<file path="config.mk">
export PLATFORM = asap7
export DESIGN_NAME = sample_pipeline_arbiter_flat
export DESIGN_NICKNAME = d
export VERILOG_FILES = /design/src/rtl/sample_pipeline_arbiter_if.sv /design/src/rtl/sample_pipeline_arbiter.sv /design/src/flat_wrapper.sv
export SDC_FILE = /design/constraint.sdc
export NUM_CORES = 1
export LEC_CHECK = 0
export ABC_CLOCK_PERIOD_IN_PS = 470
export BUFFER_PORTS_ARGS = -buffer_cell BUFx2_ASAP7_75t_R
export CAP_MARGIN = 40
export CORE_MARGIN = 1
export CORE_UTILIZATION = 51
export CORNER = BC
export CTS_BUF_LIST = BUFx8_ASAP7_75t_R
export DETAILED_ROUTE_END_ITERATION = 12
export GPL_ROUTABILITY_DRIVEN = 0
export PLACE_DENSITY = 0.9
export SLEW_MARGIN = 5
export SYNTH_ARGS = -nofsm -noshare
export SYNTH_HDL_FRONTEND = slang
export SYNTH_SLANG_ARGS = --single-unit
</file>
<file path="constraint.sdc">
# times in ps, capacitances in fF
create_clock -name clk -period 470 [get_ports clk]
set_clock_uncertainty 15 [all_clocks]
set_input_delay 94 -clock clk [delete_from_list [all_inputs] [get_ports clk]]
set_output_delay 94 -clock clk [all_outputs]
set_load 5 [all_outputs]
</file>
<file path="src/rtl/sample_pipeline_arbiter_if.sv">
// Bundle between NUM_REQ sample producers, the arbiter, and the pipeline head.
// The arbiter connects through the slave modport; sources and sink use the master modport.
interface sample_pipeline_arbiter_if #(
    parameter int NUM_REQ = 4,
    parameter int W       = 16
);
    logic [NUM_REQ*W-1:0] req_data;
    logic [NUM_REQ-1:0]   req_valid;
    logic [NUM_REQ-1:0]   req_rec;
    logic [W-1:0]         out_data;
    logic                 out_valid;
    logic                 out_rec;
    logic [NUM_REQ-1:0]   grant;
    logic                 busy;
    logic                 burst_done;

    modport slave (
        input  req_data, req_valid, out_rec,
        output req_rec, out_data, out_valid, grant, busy, burst_done
    );

    modport master (
        output req_data, req_valid, out_rec,
        input  req_rec, out_data, out_valid, grant, busy, burst_done
    );
endinterface

</file>
<file path="src/rtl/sample_pipeline_arbiter.sv">
// Round-robin burst arbiter sharing one pipeline head between NUM_REQ sources.
// Optional idle-grant revocation is enabled by defining SPA_TIMEOUT_EN.
module sample_pipeline_arbiter #(
    parameter int NUM_REQ         = 4,
    parameter int DATA_SIZE       = 4,
    parameter int DATA_PER_SAMPLE = 4,
    parameter int BURST_LEN       = 4,
    parameter int TIMEOUT         = 8
) (
    input  logic                        clk,
    input  logic                        rst,
    sample_pipeline_arbiter_if.slave    bus
);
    localparam int W     = DATA_SIZE * DATA_PER_SAMPLE;
    localparam int CNT_W = $clog2(BURST_LEN + 1);
    localparam int PTR_W = $clog2(NUM_REQ);

    localparam logic [0:0] ST_IDLE = 1'b0;
    localparam logic [0:0] ST_XFER = 1'b1;

    logic [0:0]         state_q, state_d;
    logic [NUM_REQ-1:0] grant_q, grant_d;
    logic [CNT_W-1:0]   cnt_q, cnt_d;
    logic [PTR_W-1:0]   ptr_q, ptr_d;
    logic [PTR_W-1:0]   gidx_q, gidx_d;
    logic               burst_done_q, burst_done_d;

    logic [PTR_W-1:0]   pick;
    logic               pick_vld;
    logic               g_valid;
    logic               xfer;

`ifdef SPA_TIMEOUT_EN
    localparam int TO_W = $clog2(TIMEOUT + 1);
    logic [TO_W-1:0]    idle_q, idle_d;
`else
    logic               unused_timeout;
    assign unused_timeout = ^TIMEOUT;
`endif

    // Search downward so the nearest candidate after ptr is the last one written.
    always_comb begin
        logic [PTR_W-1:0] idx;
        pick     = '0;
        pick_vld = 1'b0;
        idx      = '0;
        for (int k = NUM_REQ; k >= 1; k--) begin
            idx = PTR_W'((int'(ptr_q) + k) % NUM_REQ);
            if (bus.req_valid[idx]) begin
                pick     = idx;
                pick_vld = 1'b1;
            end
        end
    end

    assign g_valid = bus.req_valid[gidx_q];
    assign xfer    = (state_q == ST_XFER) && g_valid && bus.out_rec;

    always_comb begin
        bus.out_data  = '0;
        bus.out_valid = 1'b0;
        bus.req_rec   = '0;
        if (state_q == ST_XFER) begin
            bus.out_data        = bus.req_data[int'(gidx_q)*W +: W];
            bus.out_valid       = g_valid;
            bus.req_rec[gidx_q] = bus.out_rec & g_valid;
        end
    end

    assign bus.grant      = grant_q;
    assign bus.busy       = (state_q == ST_XFER);
    assign bus.burst_done = burst_done_q;

    always_comb begin
        state_d      = state_q;
        grant_d      = grant_q;
        cnt_d        = cnt_q;
        ptr_d        = ptr_q;
        gidx_d       = gidx_q;
        burst_done_d = 1'b0;
`ifdef SPA_TIMEOUT_EN
        idle_d       = idle_q;
`endif
        case (state_q)
            ST_IDLE: begin
`ifdef SPA_TIMEOUT_EN
                idle_d = '0;
`endif
                if (pick_vld) begin
                    state_d = ST_XFER;
                    grant_d = NUM_REQ'(1) << pick;
                    gidx_d  = pick;
                    cnt_d   = '0;
                end
            end
            default: begin
                if (xfer) begin
                    if (cnt_q == CNT_W'(BURST_LEN - 1)) begin
                        state_d      = ST_IDLE;
                        grant_d      = '0;
                        cnt_d        = '0;
                        ptr_d        = gidx_q;
                        burst_done_d = 1'b1;
                    end else begin
                        cnt_d = cnt_q + CNT_W'(1);
                    end
                end
`ifdef SPA_TIMEOUT_EN
                // Consecutive cycles without valid from the owner; revoke on the TIMEOUT-th.
                if (g_valid) begin
                    idle_d = '0;
                end else if (idle_q == TO_W'(TIMEOUT - 1)) begin
                    idle_d       = '0;
                    state_d      = ST_IDLE;
                    grant_d      = '0;
                    cnt_d        = '0;
                    ptr_d        = gidx_q;
                    burst_done_d = 1'b1;
                end else begin
                    idle_d = idle_q + TO_W'(1);
                end
`endif
            end
        endcase
    end

    always_ff @(posedge clk or posedge rst) begin
        if (rst) begin
            state_q      <= ST_IDLE;
            grant_q      <= '0;
            cnt_q        <= '0;
            ptr_q        <= PTR_W'(NUM_REQ - 1);
            gidx_q       <= '0;
            burst_done_q <= 1'b0;
`ifdef SPA_TIMEOUT_EN
            idle_q       <= '0;
`endif
        end else begin
            state_q      <= state_d;
            grant_q      <= grant_d;
            cnt_q        <= cnt_d;
            ptr_q        <= ptr_d;
            gidx_q       <= gidx_d;
            burst_done_q <= burst_done_d;
`ifdef SPA_TIMEOUT_EN
            idle_q       <= idle_d;
`endif
        end
    end
endmodule
</file>
<file path="src/flat_wrapper.sv">
// flat-port wrapper written by rule: the top's interface ports become plain ports
module sample_pipeline_arbiter_flat 
#(
    parameter int NUM_REQ         = 4,
    parameter int DATA_SIZE       = 4,
    parameter int DATA_PER_SAMPLE = 4,
    parameter int BURST_LEN       = 4,
    parameter int TIMEOUT         = 8
)
  (clk, rst, bus_req_data, bus_req_valid, bus_out_rec, bus_req_rec, bus_out_data, bus_out_valid, bus_grant, bus_busy, bus_burst_done);
  sample_pipeline_arbiter_if #(.NUM_REQ(NUM_REQ)) bus_i ();
  input  logic clk;
  input  logic rst;
  input wire logic [$bits(bus_i.req_data)-1:0] bus_req_data;
  input wire logic [$bits(bus_i.req_valid)-1:0] bus_req_valid;
  input wire logic [$bits(bus_i.out_rec)-1:0] bus_out_rec;
  output wire logic [$bits(bus_i.req_rec)-1:0] bus_req_rec;
  output wire logic [$bits(bus_i.out_data)-1:0] bus_out_data;
  output wire logic [$bits(bus_i.out_valid)-1:0] bus_out_valid;
  output wire logic [$bits(bus_i.grant)-1:0] bus_grant;
  output wire logic [$bits(bus_i.busy)-1:0] bus_busy;
  output wire logic [$bits(bus_i.burst_done)-1:0] bus_burst_done;
  assign bus_i.req_data = bus_req_data;
  assign bus_i.req_valid = bus_req_valid;
  assign bus_i.out_rec = bus_out_rec;
  assign bus_req_rec = bus_i.req_rec;
  assign bus_out_data = bus_i.out_data;
  assign bus_out_valid = bus_i.out_valid;
  assign bus_grant = bus_i.grant;
  assign bus_busy = bus_i.busy;
  assign bus_burst_done = bus_i.burst_done;
  sample_pipeline_arbiter #(.NUM_REQ(NUM_REQ), .DATA_SIZE(DATA_SIZE), .DATA_PER_SAMPLE(DATA_PER_SAMPLE), .BURST_LEN(BURST_LEN), .TIMEOUT(TIMEOUT)) u_core (.clk(clk), .rst(rst), .bus(bus_i));
endmodule
</file>
# Word-level counts from Yosys, hierarchy flattened
# Cells that the tools add are included.
# classes
n_div	0
multipliers	0
n_reduce_logical	8
n_shift	2
n_bitwise	3
n_addsub	5
n_mux	38
eq_ne	3
magnitude_cmp	6
# ops
cell	count
$shiftx 64x7->16	1
$mux 4	5
$mux 1	18
$mux 16	1
$lt 2x3->1 const B	5
$mux 3	4
$bmux 1 s2	5
$mux 2	4
$reduce_and 3->1	2
$add 2x1->2 const B	2
$add 2x2->2 const B	2
$and 4x4->4	1
$ne 2x2->1 const B	2
$reduce_and 2->1	2
$shl 1x2->4 const A	1
$add 3x1->3 const B	1
$eq 3x2->1 const B	1
$logic_and 1x1->1	3
$demux 1 s2	1
$ge 2x1->1 const B	1
$reduce_bool 2->1	1
$and 1x1->1	1
$not 1->1	1
# totals
latch_bits	0
elab_cells	71
ram_bits	0
n_memories	0
rom_bits	0
regBits	13

# Depth between registers and ports, before layout
# logic_depth
depth_word	10
depth_mapped	7
mapped_depth_nobuf	5

# Worst setup path before layout
# Ideal clock, no wire load.
# synth_path
path_kind	in2out
from	in bus_req_data[35]
to	out bus_out_data[3]
path_buffers	0
t_arrival_ps	166.7
t_required_ps	361.0
stages	4
setup_slack_ps	194.3
path_cell_list	AND2x2 > AO21x1 > OR2x2 > OA211x2
# synth_via
elab_chain_len	2
# synth_rtl
element	line	text
from (decl)	flat_wrapper.sv:14	input wire logic [$bits(bus_i.req_data)-1:0] bus_req_data;
$shiftx 64x7->16	sample_pipeline_arbiter.sv:64	bus.out_data = bus.req_data[int'(gidx_q)*W +: W];
$mux 16	sample_pipeline_arbiter.sv:63	if (state_q == ST_XFER) begin
to (decl)	flat_wrapper.sv:18	output wire logic [$bits(bus_i.out_data)-1:0] bus_out_data;
# No other way between the ends.

# Worst setup path in the final report
# layout_path
from	reg u_core.gidx_q[1]
to	out bus_req_rec[2]
# layout_via
elab_chain_len	6
word_cells_on_any_way	10
# layout_rtl
element	line	text
from (decl)	sample_pipeline_arbiter.sv:25	logic [PTR_W-1:0] gidx_q, gidx_d;
from (signal assigned)	sample_pipeline_arbiter.sv:143	gidx_q <= gidx_d;
$lt 2x3->1 (implied by the code) or $ge 2x1->1 (tied branches)	sample_pipeline_arbiter.sv:66	bus.req_rec[gidx_q] = bus.out_rec & g_valid;
$logic_and 1x1->1 (implied by the code)	sample_pipeline_arbiter.sv:66	
$mux 1 (implied by the code)	sample_pipeline_arbiter.sv:66	
$demux 1 s2	sample_pipeline_arbiter.sv:66	
$and 4x4->4 (no source line) *	n/a	
$mux 4 *	sample_pipeline_arbiter.sv:63	
to (decl)	flat_wrapper.sv:17	output wire logic [$bits(bus_i.req_rec)-1:0] bus_req_rec;
# Every way passes the cells marked *; elsewhere a longest branch is shown, timed or not. The select of a mux whose other input is x is not followed.

==> qor.yml <==
outcome:
  outcome: "finished clean"
timing:
  tightest_slew_ps: 96.3
  period_minus_slack_ps: 364
  finalWorstSetupSlack_ps: 106
  clock.fmax_mhz: 2750
  fin_tns_setup_ps: 0
  whs_ps: 26.0
  hold_viol_final: 0
  slew_viol_final: 0
  setup_viol_count_final: 0
  rsz0062_at_grt: "false"
  relSlewSlack_pct: 69.9
  fin_crit_sh_pct: 77.4
setup_path:
  critPathArrivalTime_ps: 255
  max_stage_delay_ps: 76
  cp_top_family: "buffers and inverters"
  crit_fanout: 20
  crit_chain: "INVx1 -> AND3x1 -> AND3x1 -> BUFx2"
  start_kind: "flop"
  cp_data_required_time_ps: 361
  crit_slowest_cell: "DFFASRHQNx1"
  critPathBufInv: 2
  worst_path_most_repeated_cell: "AND3x1"
  critical_path.endpoint_type: "output port"
  r2r_slack_ps: 188
  critical_path_class: "flop to output port"
detailed_routing:
  wire_per_inst_um: 1.63
  drtIter0Drc: 74
  wirelength_um: 558
  highest_layer: "M5"
  m3_length_um: 245
  drc: 0
  routedLengthm2_um: 164
  drt_pass1_iterations: 3
  wl_m4_um: 96
  final_antenna_net_count: 0
  via_count: 2182
  vias_per_cell: 6.38
cts:
  clk_latency_ps: 32
  cts_tree: "built"
  htree_levels: 1
  post_cts.repair.setup_buffers: 0
  cts.sinks: 13
  ctsResizeCount: 0
  postCtsHoldBufs: 0
  numCtsBuffers: 3
  cts_root_buf: "BUFx8"
  clock_path_buffers: 2
  cts.reportedPaths.clkPinSlew_ps: 9
power_and_ir_drop:
  cellLeakagePower_nw: 17.7
  powerDensity_nw_per_um2: 19800
  vdd_ir_drop_max_uv: 5480
synth:
  synth_seq_area_share_pct: 22.9
  synth.cell_area_sq_um: 21.5
  syn_inst: 196
  synth_cell_type_count: 27
  ys_seq_elements: 13
  ys.flop_type: "DFFASRHQNx1"
  ys_async_sr_fraction_pct: 100
  synth_warnings: 1
  avgSynthCellArea_sq_um: 0.110
global_routing:
  track_usage_pct: 9.94
  grt_pass1_wl_um: 893
  overflow: 0
  first_global_vias: 2109
  grt_max_degree: 39
placed_design:
  place_ws_ps: 144
  hpwl_um: 453
  place.port_buffers: 97
  dp_cells: 338
die:
  row_count: 23
  core_region_area_sq_um: 39.9
  die_x_um: 8.50
  start_util_pct: 53.9
  dieArea_sq_um: 72.2
  ios: 98
  die_h_um: 8.50
cells_and_area:
  most-common-layout-cells: "97 x BUFx2, 40 x AO21x1, 38 x AND2x2"
  instances_no_fill: 342
  postLayoutCoreUtil_pct: 74.6
  seqCellArea_sq_um: 4.93
  final_common_cell: "BUFx2"
  area_delta_synth_final_pct: 38.3
  layout-drive-gt1-share_pct: 62.5
  n_fill_cell: 256
  multiInputGateArea_sq_um: 14.4
  nets: 368
  antenna_cells: 0
min_path:
  hp-class: "flop to flop"
flow_run:
  drv_cap: 0
[cell type report]
cell class / count / share of cell area [%]
clock inverters: 1 / 0.147
tie cells: 13 / 1.91
repair buffers: 98 / 24.0
clock buffers: 3 / 1.76
multi-input cells: 151 / 48.4
inverters: 17 / 2.64
flip-flops and latches: 13 / 16.6
well taps: 46 / 4.51
[cell usage after synthesis (2+ instances only)]
cell	number	share of area, %
OR2x2	16	6.5
AND2x2	38	15
NOR2x1	5	2.0
NAND2x1	5	2.0
OA21x2	8	3.8
OR3x1	2	0.81
DFFASRHQNx1	13	23
BUFx2	10	3.4
AO32x1	2	1.1
OA211x2	17	9.2
AO221x1	2	1.4
AND3x1	9	3.7
INVx1	16	3.3
AO21x1	40	16
[stage by stage]
stage / power [mW] / cell area [sq um]
finish: 0.588 / 29.8
global route: 0.609 / 29.8
CTS: 0.591 / 29.8
detailed placement: 0.546 / 29.2
global placement: 0.543 / 29.2
floorplan: 0.477 / 22.0
[worst reg2reg max path, delay by kind of cell, from the launching register on]
kind | cells | stage delay (ps)
flip-flops | 1 | 76
AND/OR/NAND/NOR | 2 | 54
AO/OA/AOI/OAI | 2 | 64
buffers and inverters | 1 | 68
[worst paths after layout]
check	startpoint	endpoint	depth (start not counted)
min in group asynchronous	rst	u_core.cnt_q[1]$_DFFE_PP0P_	2
min	u_core.cnt_q[2]$_DFFE_PP0P_	u_core.cnt_q[2]$_DFFE_PP0P_	1
max reg2reg	u_core.gidx_q[1]$_DFFE_PP0P_	u_core.bus.grant[1]$_DFFE_PP0P_	5
max	u_core.gidx_q[1]$_DFFE_PP0P_	bus_req_rec[2]	4
min reg2reg	u_core.cnt_q[2]$_DFFE_PP0P_	u_core.cnt_q[2]$_DFFE_PP0P_	1
max in group asynchronous	rst	u_core.ptr_q[1]$_DFFE_PP1P_	2
[report_power, final]
part / leakage, nW / switching (mW) / internal [mW]
logic: 15.7 / 0.227 / 0.226
registers: 1.47 / 0.0278 / 0.0638
clock network: 0.473 / 0.0143 / 0.0293
total: 17.7 / 0.269 / 0.319
[flip-flops by register name (all words and copies together), names as in the netlist]
signal	count
u_core.gidx_q	2
u_core.bus.grant	4
u_core.bus.busy	1
u_core.bus.burst_done	1
u_core.ptr_q	2
u_core.cnt_q	3
[metal layers]
| layer | GRT usage (%) | vias to the layer above |
|---|---|---|
| M7 | 0 | - |
| M5 | 6.31 | 0 |
| M1 | - | 863 |
| M4 | 5.66 | 55 |
| M2 | 18.5 | 1064 |
| M6 | 0 | 0 |
| M3 | 18.8 | 200 |
[cells by family after synthesis]
family / synth area share, %
compound gates: 35.4
buf+inv: 9.89
flops: 22.9
other cells: 0.203
simple gates: 31.6
Note: power is estimated with default switching activity, not from simulation.
